<file path="config.mk">
export PLATFORM = asap7
export DESIGN_NAME = i_imm_sequencer
export DESIGN_NICKNAME = d
export VERILOG_FILES = /design/src/rtl/imm_pkg.sv /design/src/rtl/i_imm_decode.sv /design/src/rtl/i_imm_sequencer.sv
export SDC_FILE = /design/constraint.sdc
export NUM_CORES = 1
export LEC_CHECK = 0
export ABC_AREA = 1
export BUFFER_PORTS_ARGS = -buffer_cell BUFx2_ASAP7_75t_R
export CORE_MARGIN = 0.5
export CORE_UTILIZATION = 52
export CORNER = TC
export CTS_CLUSTER_SIZE = 8
export DETAILED_ROUTE_END_ITERATION = 10
export PLACE_DENSITY = 0.9
export REMOVE_ABC_BUFFERS = 1
export SLEW_MARGIN = 20
export SYNTH_ARGS = -nofsm -noshare
export SYNTH_HDL_FRONTEND = slang
export SYNTH_SLANG_ARGS = --single-unit
</file>
<file path="constraint.sdc">
# times in ps, capacitances in fF
create_clock -name clock -period 360 [get_ports clock]
set_input_delay 54 -clock clock [delete_from_list [all_inputs] [get_ports clock]]
set_output_delay 54 -clock clock [all_outputs]
set_load 1 [all_outputs]
</file>
<file path="src/rtl/imm_pkg.sv">
// Shared constants for the immediate-class decoder: ALU function selects,
// opcodes, FSM encoding and control-word packing.
package imm_pkg;

  // Control-word geometry
  localparam int CW_W   = 29;
  localparam int PSEL_W = 2;
  localparam int REG_W  = 5;
  localparam int FSEL_W = 5;
  localparam int DSEL_W = 2;

  localparam logic [CW_W-1:0] CW_NOP = '0;

  // ALU function selects
  localparam logic [FSEL_W-1:0] FSEL_AND = 5'b00000;
  localparam logic [FSEL_W-1:0] FSEL_ORR = 5'b00100;
  localparam logic [FSEL_W-1:0] FSEL_EOR = 5'b01100;
  localparam logic [FSEL_W-1:0] FSEL_ADD = 5'b01000;
  localparam logic [FSEL_W-1:0] FSEL_SUB = 5'b01001;

  // 10-bit opcodes, instruction bits [31:22]
  localparam logic [9:0] OP_ADDI  = 10'b1001000100;
  localparam logic [9:0] OP_ADDIS = 10'b1011000100;
  localparam logic [9:0] OP_SUBI  = 10'b1101000100;
  localparam logic [9:0] OP_SUBIS = 10'b1111000100;
  localparam logic [9:0] OP_ANDI  = 10'b1001001000;
  localparam logic [9:0] OP_ANDIS = 10'b1111001000;
  localparam logic [9:0] OP_ORRI  = 10'b1011001000;
  localparam logic [9:0] OP_EORI  = 10'b1101001000;

  // 9-bit wide-move opcodes, instruction bits [31:23]
  localparam logic [8:0] OP9_MOVZ = 9'b110100101;
  localparam logic [8:0] OP9_MOVK = 9'b111100101;

  // Fixed field values
  localparam logic [PSEL_W-1:0] PSEL_HOLD  = 2'b00;
  localparam logic [PSEL_W-1:0] PSEL_FINAL = 2'b01;
  localparam logic [DSEL_W-1:0] DSEL_ALU   = 2'b01;
  localparam logic [REG_W-1:0]  XZR        = 5'd31;

  typedef enum logic [1:0] {
    ST_IDLE      = 2'b00,
    ST_EXEC      = 2'b01,
    ST_MOVK_MASK = 2'b10
  } state_t;

  // Pack the variable fields; SB, ramW, Dsel, Bsel and PCsel are constant
  // for every immediate-class instruction.
  function automatic logic [CW_W-1:0] make_cw(
    input logic [PSEL_W-1:0] psel,
    input logic [REG_W-1:0]  da,
    input logic [REG_W-1:0]  sa,
    input logic [FSEL_W-1:0] fsel,
    input logic              regw,
    input logic              sl
  );
    return {psel, da, sa, {REG_W{1'b0}}, fsel, regw, 1'b0, DSEL_ALU, 1'b1, 1'b0, sl};
  endfunction

endpackage

</file>
<file path="src/rtl/i_imm_decode.sv">
// Combinational decode of one immediate-class instruction step into a
// control word and K. step=0 is the first (or only) step; step=1 is the
// MOVK merge step.
module i_imm_decode
  import imm_pkg::*;
#(
  parameter int DATA_WIDTH = 64
) (
  input  logic [31:0]           instruction,
  input  logic                  step,
  output logic [CW_W-1:0]       controlWord,
  output logic [DATA_WIDTH-1:0] K,
  output logic                  is_movk,
  output logic                  illegal
);

  logic [9:0]            w_op10;
  logic [8:0]            w_op9;
  logic [REG_W-1:0]      w_rd;
  logic [REG_W-1:0]      w_rn;
  logic [1:0]            w_hw;
  logic [5:0]            w_shamt;
  logic                  w_hw_bad;
  logic [DATA_WIDTH-1:0] w_imm12_ext;
  logic [DATA_WIDTH-1:0] w_imm16_sh;
  logic [DATA_WIDTH-1:0] w_mask;

  assign w_op10      = instruction[31:22];
  assign w_op9       = instruction[31:23];
  assign w_rd        = instruction[4:0];
  assign w_rn        = instruction[9:5];
  assign w_hw        = instruction[22:21];
  assign w_shamt     = {w_hw, 4'b0000};
  // Only a 32-bit datapath can have a halfword slot that does not exist.
  assign w_hw_bad    = (DATA_WIDTH == 32) && w_hw[1];
  assign w_imm12_ext = DATA_WIDTH'(instruction[21:10]);
  assign w_imm16_sh  = DATA_WIDTH'(instruction[20:5]) << w_shamt;
  assign w_mask      = ~(DATA_WIDTH'(16'hFFFF) << w_shamt);

  // Opcode decode; anything unrecognised falls through as illegal with a NOP word
  always_comb begin
    controlWord = CW_NOP;
    K           = '0;
    is_movk     = 1'b0;
    illegal     = 1'b0;
    if (w_op9 == OP9_MOVZ) begin
      if (w_hw_bad) begin
        illegal = 1'b1;
      end else begin
        controlWord = make_cw(PSEL_FINAL, w_rd, XZR, FSEL_ORR, 1'b1, 1'b0);
        K           = w_imm16_sh;
      end
    end else if (w_op9 == OP9_MOVK) begin
      if (w_hw_bad) begin
        illegal = 1'b1;
      end else begin
        is_movk = 1'b1;
        if (!step) begin
          controlWord = make_cw(PSEL_HOLD, w_rd, w_rd, FSEL_AND, 1'b1, 1'b0);
          K           = w_mask;
        end else begin
          controlWord = make_cw(PSEL_FINAL, w_rd, w_rd, FSEL_ORR, 1'b1, 1'b0);
          K           = w_imm16_sh;
        end
      end
    end else begin
      K = w_imm12_ext;
      case (w_op10)
        OP_ADDI:  controlWord = make_cw(PSEL_FINAL, w_rd, w_rn, FSEL_ADD, 1'b1, 1'b0);
        OP_ADDIS: controlWord = make_cw(PSEL_FINAL, w_rd, w_rn, FSEL_ADD, 1'b1, 1'b1);
        OP_SUBI:  controlWord = make_cw(PSEL_FINAL, w_rd, w_rn, FSEL_SUB, 1'b1, 1'b0);
        OP_SUBIS: controlWord = make_cw(PSEL_FINAL, w_rd, w_rn, FSEL_SUB, 1'b1, 1'b1);
        OP_ANDI:  controlWord = make_cw(PSEL_FINAL, w_rd, w_rn, FSEL_AND, 1'b1, 1'b0);
        OP_ANDIS: controlWord = make_cw(PSEL_FINAL, w_rd, w_rn, FSEL_AND, 1'b1, 1'b1);
        OP_ORRI:  controlWord = make_cw(PSEL_FINAL, w_rd, w_rn, FSEL_ORR, 1'b1, 1'b0);
        OP_EORI:  controlWord = make_cw(PSEL_FINAL, w_rd, w_rn, FSEL_EOR, 1'b1, 1'b0);
        default: begin
          K       = '0;
          illegal = 1'b1;
        end
      endcase
    end
  end

endmodule

</file>
<file path="src/rtl/i_imm_sequencer.sv">
// Clocked immediate-class sequencer: accepts one instruction per cycle,
// issues one registered control word (two for MOVK: mask then merge).
module i_imm_sequencer
  import imm_pkg::*;
#(
  parameter int DATA_WIDTH = 64
) (
  input  logic                  clock,
  input  logic                  reset,
  input  logic [31:0]           instruction,
  input  logic                  instr_valid,
  output logic                  instr_ready,
  output logic [CW_W-1:0]       controlWord,
  output logic [DATA_WIDTH-1:0] K,
  output logic                  cw_valid,
  output logic                  illegal,
  output logic [1:0]            state
);

  state_t                r_state;
  state_t                w_next_state;
  logic [31:0]           r_instr;
  logic [CW_W-1:0]       r_cw_p1;
  logic [DATA_WIDTH-1:0] r_k_p1;
  logic                  r_vld_p1;
  logic                  r_ill_p1;

  logic                  w_accept;
  logic                  w_step;
  logic [31:0]           w_dec_instr;
  logic [CW_W-1:0]       w_dec_cw;
  logic [DATA_WIDTH-1:0] w_dec_k;
  logic                  w_dec_is_movk;
  logic                  w_dec_illegal;
  logic [CW_W-1:0]       w_next_cw;
  logic [DATA_WIDTH-1:0] w_next_k;
  logic                  w_next_vld;
  logic                  w_next_ill;

  assign instr_ready = reset && (r_state != ST_MOVK_MASK);
  assign w_accept    = instr_valid && instr_ready;
  // During the mask cycle the held MOVK is re-decoded for its merge step.
  assign w_step      = (r_state == ST_MOVK_MASK);
  assign w_dec_instr = w_step ? r_instr : instruction;

  i_imm_decode #(.DATA_WIDTH(DATA_WIDTH)) u_decode (
    .instruction (w_dec_instr),
    .step        (w_step),
    .controlWord (w_dec_cw),
    .K           (w_dec_k),
    .is_movk     (w_dec_is_movk),
    .illegal     (w_dec_illegal)
  );

  // Hold the accepted instruction so the MOVK merge step can be decoded later
  always_ff @(posedge clock) begin
    if (w_accept) r_instr <= instruction;
  end

  // Next state and next registered outputs; default is an idle NOP cycle
  always_comb begin
    w_next_state = ST_IDLE;
    w_next_cw    = CW_NOP;
    w_next_k     = '0;
    w_next_vld   = 1'b0;
    w_next_ill   = 1'b0;
    if (r_state == ST_MOVK_MASK) begin
      w_next_state = ST_EXEC;
      w_next_cw    = w_dec_cw;
      w_next_k     = w_dec_k;
      w_next_vld   = 1'b1;
    end else if (w_accept) begin
      if (w_dec_illegal) begin
        w_next_ill = 1'b1;
      end else begin
        w_next_state = w_dec_is_movk ? ST_MOVK_MASK : ST_EXEC;
        w_next_cw    = w_dec_cw;
        w_next_k     = w_dec_k;
        w_next_vld   = 1'b1;
      end
    end
  end

  // ---- stage p1: state and output registers ----
  always_ff @(posedge clock) begin
    if (!reset) begin
      r_state  <= ST_IDLE;
      r_cw_p1  <= CW_NOP;
      r_k_p1   <= '0;
      r_vld_p1 <= 1'b0;
      r_ill_p1 <= 1'b0;
    end else begin
      r_state  <= w_next_state;
      r_cw_p1  <= w_next_cw;
      r_k_p1   <= w_next_k;
      r_vld_p1 <= w_next_vld;
      r_ill_p1 <= w_next_ill;
    end
  end

  assign controlWord = r_cw_p1;
  assign K           = r_k_p1;
  assign cw_valid    = r_vld_p1;
  assign illegal     = r_ill_p1;
  assign state       = r_state;

endmodule
</file>
==> results of run 1 <==
[kinds of logic after synthesis]
family | count (synthesis) | share of synthesized area (%)
AND/OR/NAND/NOR | 221 | 25.56
other | 1 | 0.04581
AO/OA/AOI/OAI | 219 | 25.36
flip-flops | 116 | 35.43
buffers and inverters | 189 | 13.61
[layout make-up]
class                   instances  share of cell area (%)
repair buffers                215                   16.10
clock buffers                  27                   4.384
flip-flops and latches        116                   29.25
clock inverters                 4                  0.3023
inverters                     112                   4.434
tie cells                      11                  0.4157
multi-input cells             441                   42.59
well taps                     100                   2.520
[registers in the layout (all words and copies together), names as in the netlist]
name	flops
cw_valid	1
state	2
controlWord	16
r_instr	32
K	64
illegal	1
[synth_stat cells]
master	n	area share, %
OR2x2	2	0.18
AOI221x1	4	0.86
AND4x1	1	0.11
NAND3x1	17	2.9
BUFx2	51	3.9
TIELOx1	1	0.046
NOR2x1	89	8.2
NOR2x2	61	9.3
INVx2	4	0.24
AOI21x1	16	2.0
NAND2x2	2	0.31
INVx4	1	0.092
INVx1	106	4.9
AO21x1	106	9.7
BUFx6f	6	0.92
AND3x1	11	1.0
AOI22x1	50	7.6
AND2x2	8	0.73
BUFx4f	5	0.61
NOR3x1	2	0.34
OR3x1	1	0.092
INVx8	1	0.15
BUFx3	7	0.64
OA21x2	3	0.32
DFFHQNx1	116	35
BUFx12f	8	2.2
NAND2x1	27	2.5
OAI21x1	40	4.9
[cell usage in the layout (no fill, tap or decap), types with 2 or more instances in the layout]
master    synthesis  layout
BUFx6f            6      14
OAI21x1          40      40
NOR3x1            2       2
BUFx10            0      21
INVx5             0       3
DFFHQNx1        116     114
NAND2x2           2       3
OR2x2             2       2
BUFx24            0       3
BUFx4f            5       3
NAND2x1          27      27
BUFx3             7      41
AND2x2            8       7
NAND3x1          17      17
NOR2x1           89      81
INVx1           106     106
AO21x1          106     106
TIELOx1           1      11
BUFx2            51     157
DFFHQNx2          0       2
NOR2x2           61      69
AOI21x1          16      16
AND3x1           11      11
INVx2             4       3
OA21x2            3       3
AOI221x1          4       4
INVx3             0       3
AOI22x1          50      50
[timing repair]
action                                  in CTS  in global routing
pin swaps                                    1                 16
gates resized for setup                      4                 18
hold endpoints to repair                    33                  0
cloned                                       2                  1
hold buffers                                33                  0
endpoints found under the setup margin      70                 74
setup buffers                                1                 13
[per-stage QoR]
stage                     util [%]  area [sq um]  cells  setup TNS (ps)
after floorplan                  -         88.03    679          -65009
final                        63.50         115.7   1026               0
after global routing         63.50         115.7   1026          -221.4
after CTS                    62.18         113.3   1012               0
after global placement       57.70         105.2    945          -8.679
after detailed placement     57.70         105.2    945          -120.9
[how the worst min path moves through the flow]
stage	start	cells after the start	end	slack (ps)
after floorplan	instr_valid	1	state[1]$_SDFF_PP0_	57
after global placement	r_instr[2]$_DFFE_PP_	2	r_instr[2]$_DFFE_PP_	72
after detailed placement	r_instr[21]$_DFFE_PP_	2	r_instr[21]$_DFFE_PP_	72
after CTS	instr_valid	3	state[1]$_SDFF_PP0_	8
after global routing	instr_valid	3	state[1]$_SDFF_PP0_	6
final	instruction[29]	3	r_instr[29]$_DFFE_PP_	10
[metal layers]
layer	track usage, %	vias to the layer above
M3	22.85	433
M2	24.01	3504
M5	4.027	0
M7	0	-
M4	3.103	117
M6	0	0
M1	-	2694
[critical path, cell delays in order, from the launching register on]
cell and delay, ps:
DFFHQNx2 79, BUFx6f 28, BUFx3 21, NAND3x1 17
NAND2x1 14, NAND2x1 22, AOI21x1 18, NAND2x1 24
AOI21x1 16, OAI21x1 31, BUFx6f 32, BUFx6f 28
NOR2x2 14
[report_power, final]
group          total [W]  internal [W]  switching (W)
Combinational  0.0000953     0.0000423      0.0000530
Sequential      0.000416      0.000403      0.0000136
Clock           0.000453      0.000291       0.000162
==> out/metrics.yaml, run 1 <==
pwr:
  power_density_nw_per_um2: 8336
  p_leak_nw: 112.7
  p_total_w: 0.0009648
  ir_drop_mv: 2.685
sta:
  min_period_over_period_pct: 99.48
  slew_headroom_pct: 53.37
  holdWs_ps: 10.12
  rsz0062_at_grt: "yes"
  hold_viol: 0
  fin_ws_ps: 1.885
  finalSetupViolCount: 0
  skew_ps: 5.394
  worst_pin_slew_ps: 149.2
  fmax_mhz: 2792
  drv_slew: 0
  fin_crit_ps: 358.1
placement:
  io_buffers: 121
  place_hpwl_microns: 1336
  pre_cts_ws_ps: -6.921
  gp_congestion: 0.5502
synthesis:
  synth.yosys.warnings: 1
  postSynthCellCount: 746
  seq_area_frac_synth_pct: 35.43
  synth_cell_types: 28
  avgSynthCellArea_sq_um: 0.1280
  syn_area_sq_um: 95.48
  synth.ff_latch_count: 116
layout:
  register_area_sq_um: 33.85
  syn2layout_area_growth_pct: 21.21
  drive_above_1_share_pct: 36.61
  fillers: 816
  diodes: 0
  multi_input_area_sq_um: 49.30
  finalNetCount: 949
clock_tree:
  numCtsBuffers: 17
  clk_pin_slew_ps: 15
  clockRootBuffer: "BUFx4"
  cts_sinks: 116
  tritoncts: "built"
  cts_buffer_depth: 2
  clkLatencyLatePin_ps: 84
  htree_levels: 4
setup_path:
  startpoint: "state[0]$_SDFF_PN0_"
  regToRegEndpoint: "K[36]$_SDFF_PN0_"
  rr_worst_depth: 12
  cp_max_fo: 8
  crit_end: "K[36]$_SDFF_PN0_"
  critPathArrivalTime_ps: 433
  cp-end-kind: "register"
  r2r-start: "state[0]$_SDFF_PN0_"
  reg2reg_slack_ps: 2
  required_ps: 435
  crit_path_start_kind: "register"
  worstSetupPathType: "reg -> reg"
die:
  die_h_microns: 14.55
  pin_count: 133
  fp.dieW_microns: 14.55
  core_sq_um: 182.3
  start_util_pct: 52.39
  rows: 50
  die_area_sq_um: 211.7
worst_hold_path:
  hp-class: "in -> reg"
routing:
  wl_m3_microns: 979
  drt-m2-wl_microns: 657
  wire_per_inst_microns: 1.851
  via_count: 6748
  ant_nets: 0
  routed_wl_microns: 1899
  drt-pass1-iter-count: 4
  drcViolationCount: 0
  initialDrtViolationCount: 139
  highest_layer: "M5"
  via_per_inst: 6.577
  dr_wl_m4_microns: 185
global_routing:
  grt_max_degree: 66
  grt_use_total_pct: 11.11
  grt_pass1_wl_microns: 3006
  grt-ovfl-total: 0
  grt_pass1_vias: 6393
flow_run:
  cap_violations: 0
status:
  outcome: "completed"
Power figures use the tool's default switching activity.
==> inputs of run 2 (changes only) <==
--- a/config.mk
+++ b/config.mk
@@ -8,13 +8,13 @@
 export ABC_AREA = 1
 export BUFFER_PORTS_ARGS = -buffer_cell BUFx2_ASAP7_75t_R
 export CORE_MARGIN = 0.5
-export CORE_UTILIZATION = 52
+export CORE_UTILIZATION = 55
 export CORNER = TC
 export CTS_CLUSTER_SIZE = 8
 export DETAILED_ROUTE_END_ITERATION = 10
-export PLACE_DENSITY = 0.9
+export PLACE_DENSITY = 0.91
 export REMOVE_ABC_BUFFERS = 1
-export SLEW_MARGIN = 20
+export SLEW_MARGIN = 10
 export SYNTH_ARGS = -nofsm -noshare
 export SYNTH_HDL_FRONTEND = slang
 export SYNTH_SLANG_ARGS = --single-unit
==> constraint.sdc (replaced) <==
# times in ps, capacitances in fF
create_clock -name clock -period 330 [get_ports clock]
set_input_delay 49.5 -clock clock [delete_from_list [all_inputs] [get_ports clock]]
set_output_delay 49.5 -clock clock [all_outputs]
set_load 1 [all_outputs]
==> run 2 against run 1 <==
  * Design area rose by 7.9%
  * Wire length rose by 19%
  * First-iteration DRC count fell by 4.3%
  * Power rose by 18%
  * Final cell count rose by 5.6%
  * Critical path depth rose by 1
  * The flow now finishes with violations (setup timing)
  * Largest power group unchanged
==> out/metrics.yaml, run 2 (synthesized netlist as in run 1, its figures left out) <==
status:
  outcome: "complete, but fails checks"
  violations: "setup timing"
setup_path:
  crit_path_start_kind: "register"
  cpPeakStageDelay_ps: 58  # -21 ps
  slowest_stage: "DFFHQNx1"
  critPathArrivalTime_ps: 423  # -10 ps
  cp_max_fo: 14  # +6
  worstSetupPathType: "reg -> reg"
  required_ps: 408  # -28 ps
  cp-end-kind: "register"
  crit_chain: "BUFx6f > INVx8 > NAND2x2 > BUFx6f > OAI21x1 > NAND2x2 > NOR2x2 > OAI21x1 > AOI21x1 > OAI21x1 > BUFx6f > BUFx16f > NOR2x2"
  path_delay_family: "buffers and inverters"
  path_buf_inv: 5  # +1
die:
  rows: 48  # -4.0%
  core_sq_um: 170.1  # -6.7%
  fp.dieW_microns: 14.18  # -2.6%
  die_h_microns: 14.18  # -2.6%
  die_area_sq_um: 201.0  # -5.1%
  start_util_pct: 56.15  # +3.8 points
  pin_count: 133  # unchanged
pwr:
  p_switching_w: 0.0002708  # +18%
  power_density_nw_per_um2: 9147  # +9.7%
  swShare_pct: 23.70  # about the same
  p_seq_share_pct: 39.7  # -3.5 points
  clockPowerShare_pct: 50.2  # +3.2 points
  internal_power_w: 0.0008716  # +18%
  comb_power_share_pct: 10.1  # +0.2 points
  p_leak_nw: 133.1  # +18%
  ir_drop_mv: 4.446  # +66%
layout:
  largest_reg_flops: 64  # unchanged
  finalNetCount: 1009  # +6.3%
  drive_above_1_share_pct: 41.54  # +4.9 points
  final_cell_area_sq_um: 124.9  # +7.9%
  final_cell_mix: "BUFx2 (154), DFFHQNx1 (116), AO21x1 (106), INVx1 (105), BUFx3 (77)"
  syn2layout_area_growth_pct: 30.81
  final_common_cell: "BUFx2"
  diodes: 0  # unchanged
  postLayoutCoreUtil_pct: 73.45  # +9.9 points
sta:
  fin_ws_ps: -15.48  # -17.37 ps
  drv_slew: 0  # unchanged
  rsz0062_at_grt: "yes"
  fmax_mhz: 2895  # +3.7%
  slew_headroom_pct: 70.20  # +17 points
  hold_viol: 0  # unchanged
  finalSetupViolCount: 75  # +75
  fin_crit_ps: 345.5  # -12.63 ps
  skew_ps: 7.387  # +1.992 ps
  min_period_over_period_pct: 104.7  # +5.2 points
  worst_pin_slew_ps: 95.36  # -53.85 ps
routing:
  ant_nets: 0  # unchanged
  via_count: 7399  # +9.6%
  drcViolationCount: 0  # unchanged
  routed_wl_microns: 2262  # +19%
  wire_per_inst_microns: 2.089  # +13%
  via_per_inst: 6.832  # +3.9%
  initialDrtViolationCount: 133  # -4.3%
  drt-pass1-iter-count: 4  # unchanged
clock_tree:
  clockRootBuffer: "BUFx4"
  cts_buffer_depth: 2  # unchanged
  htree_levels: 4  # unchanged
  clk_pin_slew_ps: 16  # about the same
  numCtsBuffers: 17  # unchanged
  cts_sinks: 116  # unchanged
  clkLatencyLatePin_ps: 86  # +2 ps
  tritoncts: "built"
global_routing:
  grt.busiest_layer: "M3"
  grt_max_degree: 38  # -42%
  grt_pass1_vias: 6818  # +6.6%
  grt_use_total_pct: 13.28  # +2.2 points
  m2_usage_pct: 28.07  # +4.1 points
  grt-ovfl-total: 0  # unchanged
  gr-usage-m4_pct: 3.470  # +0.37 points
  use_m3_pct: 28.58  # +5.7 points
  grt_pass1_wl_microns: 3300  # +9.8%
placement:
  place_hpwl_microns: 1423  # +6.5%
  pre_cts_ws_ps: -17.11  # -10.19 ps
  gp_congestion: 0.5620  # +2.1%
  placed_cell_area_sq_um: 109.8  # +4.4%
  io_buffers: 121  # unchanged
worst_hold_path:
  hp-class: "in -> reg"
flow_run:
  cap_violations: 0  # unchanged
==> run 2: cell count changes in the layout (fill, tap and decap cells not counted), moves of 4 or more <==
cell and delta:
BUFx12f +12, BUFx3 +36, BUFx6f +13, INVx3 +4, NOR2x1 -7, NOR2x2 +7
==> run 2: through the flow <==
step	hold slack [ps]	std cells	setup TNS, ps	total power, W
final	0.8749	1083	-654.8	0.001143
after global placement	71.67	991	-636.3	0.0005650
after global routing	-2.599	1083	-1253	0.001161
after CTS	3.756	1072	-211.1	0.001134
after floorplan	52.07	679	-68514	0.0005385
after detailed placement	71.89	991	-849.3	0.0005667
==> run 2: power groups by stage <==
stage	clock network (W)	registers [W]	logic (W)
final	0.000573	0.000454	0.000115
after CTS	0.000569	0.000454	0.000111
after floorplan	0	0.000465	0.0000740
after global routing	0.000588	0.000454	0.000119
after global placement	0	0.000466	0.0000994
after detailed placement	0	0.000466	0.000101
==> run 2: worst min-delay path, cell delays in order <==
cell and delay, ps:
BUFx2 15, BUFx2 18, AO21x1 20
==> run 2: layout make-up <==
class / count / area, sq um
clock buffers: 26 / 5.832
tie cells: 11 / 0.4811
well taps: 96 / 2.799
flip-flops and latches: 116 / 33.83
repair buffers: 276 / 26.43
fillers: 633 / 45.15
clock inverters: 6 / 0.5103
multi-input cells: 440 / 49.86
inverters: 112 / 5.161
==> run 2: layer usage <==
metal / wire length (microns) / share of wire, % / vias up
M3: 1199 / 53 / 619
M4: 260 / 11 / 114
M2: 717 / 32 / 3852
M1: - / - / 2814
M6: 0 / 0 / 0
M7: 0 / 0 / -
M5: 84 / 3.7 / 0
==> run 2: path summary, 6_finish.rpt <==
| check | from | to | slack, ps | cells past startpoint |
|---|---|---|---|---|
| min | instruction[4] | r_instr[4]$_DFFE_PP_ | 0.9 | 3 |
| min reg2reg | r_instr[22]$_DFFE_PP_ | r_instr[22]$_DFFE_PP_ | 72 | 2 |
| max reg2reg | state[1]$_SDFF_PP0_ | K[38]$_SDFF_PN0_ | -15 | 13 |
| max | state[1]$_SDFF_PP0_ | K[38]$_SDFF_PN0_ | -15 | 13 |
==> run 2: timing repair <==
action                     in CTS  in global routing
gates resized for setup        38                 33
setup endpoints to repair      75                 79
cloned                          4                  2
hold buffers                   33                  0
setup buffers                  12                  9
hold endpoints to repair       33                  0
pin swaps                      24                 28
==> inputs of run 3 (changes only) <==
--- a/config.mk
+++ b/config.mk
@@ -18,3 +18,4 @@
 export SYNTH_ARGS = -nofsm -noshare
 export SYNTH_HDL_FRONTEND = slang
 export SYNTH_SLANG_ARGS = --single-unit
+export TNS_END_PERCENT = 30
==> run 3 against run 2 <==
  * The run still ends with setup timing unresolved
  * Global-route usage down 0.093 points
  * Die area is the same
  * Sequential cell count unchanged
  * Design area shrank 1.0%
  * Combinational power hardly changed
  * Register-to-register slack got worse by 5 ps
  * Hold slack improved by 4.5 ps
  * Clock skew is 2.2 ps lower
  * Critical path type unchanged
==> out/metrics.yaml, run 3 (synthesized netlist as in run 1, its figures left out) <==
global_routing:
  grt_use_total_pct: 13.19  # -0.093 points
  grt_max_degree: 38  # unchanged
  grt-ovfl-total: 0  # unchanged
  grt_pass1_vias: 6795  # -0.34%
  grt_pass1_wl_microns: 3279  # -0.64%
routing:
  drt-pass1-iter-count: 4  # unchanged
  wire_per_inst_microns: 2.100  # +0.53%
  initialDrtViolationCount: 119  # -11%
  via_count: 7386  # -0.18%
  via_per_inst: 6.877  # +0.66%
  routed_wl_microns: 2255  # -0.31%
  ant_nets: 0  # unchanged
  drcViolationCount: 0  # unchanged
clock_tree:
  tritoncts: "built"
  cts_buffer_depth: 2  # unchanged
  clockRootBuffer: "BUFx4"
  htree_levels: 4  # unchanged
  numCtsBuffers: 17  # unchanged
  clk_pin_slew_ps: 15  # about the same
  cts_sinks: 116  # unchanged
  clkLatencyLatePin_ps: 84  # -2 ps
sta:
  drv_slew: 0  # unchanged
  fin_ws_ps: -20.36  # -4.882 ps
  rsz0062_at_grt: "yes"
  hold_viol: 0  # unchanged
  min_period_over_period_pct: 106.2  # +1.5 points
  skew_ps: 5.215  # -2.172 ps
  tns_ps: -822.4  # -167.6 ps
  fmax_mhz: 2854  # -1.4%
  worst_pin_slew_ps: 91.13  # -4.228 ps
  slew_headroom_pct: 71.52  # +1.3 points
  fin_crit_ps: 350.4  # +4.882 ps
  finalSetupViolCount: 73  # -2.7%
placement:
  io_buffers: 121  # unchanged
  gp_congestion: 0.5620  # unchanged
  placed_cell_area_sq_um: 109.8  # unchanged
  place_hpwl_microns: 1423  # unchanged
layout:
  final_common_cell: "BUFx2"
  finalNetCount: 1000  # -0.89%
  final_cell_mix: "BUFx2 (154), DFFHQNx1 (116), INVx1 (105), AO21x1 (105), NOR2x1 (79)"
  postLayoutCoreUtil_pct: 72.71  # -0.74 points
  syn2layout_area_growth_pct: 29.50
  drive_above_1_share_pct: 40.59  # -0.95 points
  largest_reg_flops: 64  # unchanged
  diodes: 0  # unchanged
  final_cell_area_sq_um: 123.7  # -1.0%
die:
  die_area_sq_um: 201.0  # unchanged
  fp.dieW_microns: 14.18  # unchanged
  start_util_pct: 56.15  # unchanged
  pin_count: 133  # unchanged
  core_sq_um: 170.1  # unchanged
  die_h_microns: 14.18  # unchanged
  rows: 48  # unchanged
worst_hold_path:
  hp-class: "in -> reg"
pwr:
  p_total_w: 0.001145  # +0.19%
  ir_drop_mv: 4.011  # -9.8%
  p_leak_nw: 130.6  # -1.9%
  power_density_nw_per_um2: 9257  # +1.2%
setup_path:
  cp_max_fo: 7  # -7
  regToRegEndpoint: "K[42]$_SDFF_PN0_"
  cp-end-kind: "register"
  required_ps: 406  # -2 ps
  crit_end: "K[42]$_SDFF_PN0_"
  startpoint: "state[1]$_SDFF_PP0_"
  reg2reg_slack_ps: -20  # -5 ps
  crit_path_start_kind: "register"
  rr_worst_depth: 12  # -1
  critPathArrivalTime_ps: 426  # +3 ps
  r2r-start: "state[1]$_SDFF_PP0_"
  worstSetupPathType: "reg -> reg"
status:
  outcome: "complete, but fails checks"
  violations: "setup timing"
flow_run:
  cap_violations: 0  # unchanged
[run 3: cell types whose count changed in the layout (fill, tap and decap cells not counted), moves of 2 or more]
cell and delta:
NOR2x2 -5, BUFx3 -5, BUFx6f -2, BUFx4f -2, NOR2x1 +5
[run 3: report_power, final]
group / switching [W] / internal [W] / total (W)
logic: 0.0000618 / 0.0000529 / 0.000115
clock network: 0.000196 / 0.000380 / 0.000576
registers: 0.0000151 / 0.000439 / 0.000454
total: 0.000273 / 0.000871 / 0.00114
[run 3: final cells by class]
class,count,area [sq um]
clock buffer,26,5.832
clock inverter,6,0.5103
fill,657,46.41
inverter,112,5.147
multi-input combinational,440,49.59
sequential,116,33.83
tap,96,2.799
tie,11,0.4811
timing repair buffer,267,25.47
[run 3: worst max-delay path: stages (launching register included)]
cell	delay (ps)
DFFHQNx1	57
BUFx6f	27
INVx8	9
NAND2x2	15
BUFx6f	24
BUFx6f	19
OAI21x1	35
AND2x2	39
NOR2x1	19
BUFx3	30
AO21x1	28
AOI22x1	22
NOR2x2	15
[run 3: worst min-delay path by stage]
| stage | from | endpoint | slack, ps | cells after the start |
|---|---|---|---|---|
| floorplan | instr_valid | state[1]$_SDFF_PP0_ | 52 | 1 |
| global placement | r_instr[2]$_DFFE_PP_ | r_instr[2]$_DFFE_PP_ | 72 | 2 |
| detailed placement | r_instr[22]$_DFFE_PP_ | r_instr[22]$_DFFE_PP_ | 72 | 2 |
| CTS | instruction[4] | r_instr[4]$_DFFE_PP_ | 4 | 3 |
| global route | instruction[4] | r_instr[4]$_DFFE_PP_ | 1 | 3 |
| finish | instruction[4] | r_instr[4]$_DFFE_PP_ | 5 | 3 |
[run 3: stage by stage]
stage	hold slack (ps)	instances	worst slack [ps]
global placement	71.67	991	-12.90
floorplan	52.07	679	-804.3
global route	1.391	1074	-25.42
finish	5.336	1074	-20.36
CTS	3.756	1071	-8.427
detailed placement	71.89	991	-17.11
[run 3: what timing repair did]
| action | in CTS | in global routing |
|---|---|---|
| hold endpoints to repair | 33 | 0 |
| setup buffers | 12 | 3 |
| pin swaps | 17 | 22 |
| hold buffers | 33 | 0 |
| cloned | 3 | 0 |
| endpoints found under the setup margin | 75 | 79 |
| gates resized for setup | 34 | 23 |
[run 3: per-layer routing]
layer | global-route usage [%] | wire length [microns] | share of wire [%]
M2 | 28.02 | 731 | 32
M5 | 4.176 | 76 | 3.4
M7 | 0 | 0 | 0
M3 | 28.34 | 1211 | 54
M4 | 3.288 | 235 | 10
M6 | 0 | 0 | 0
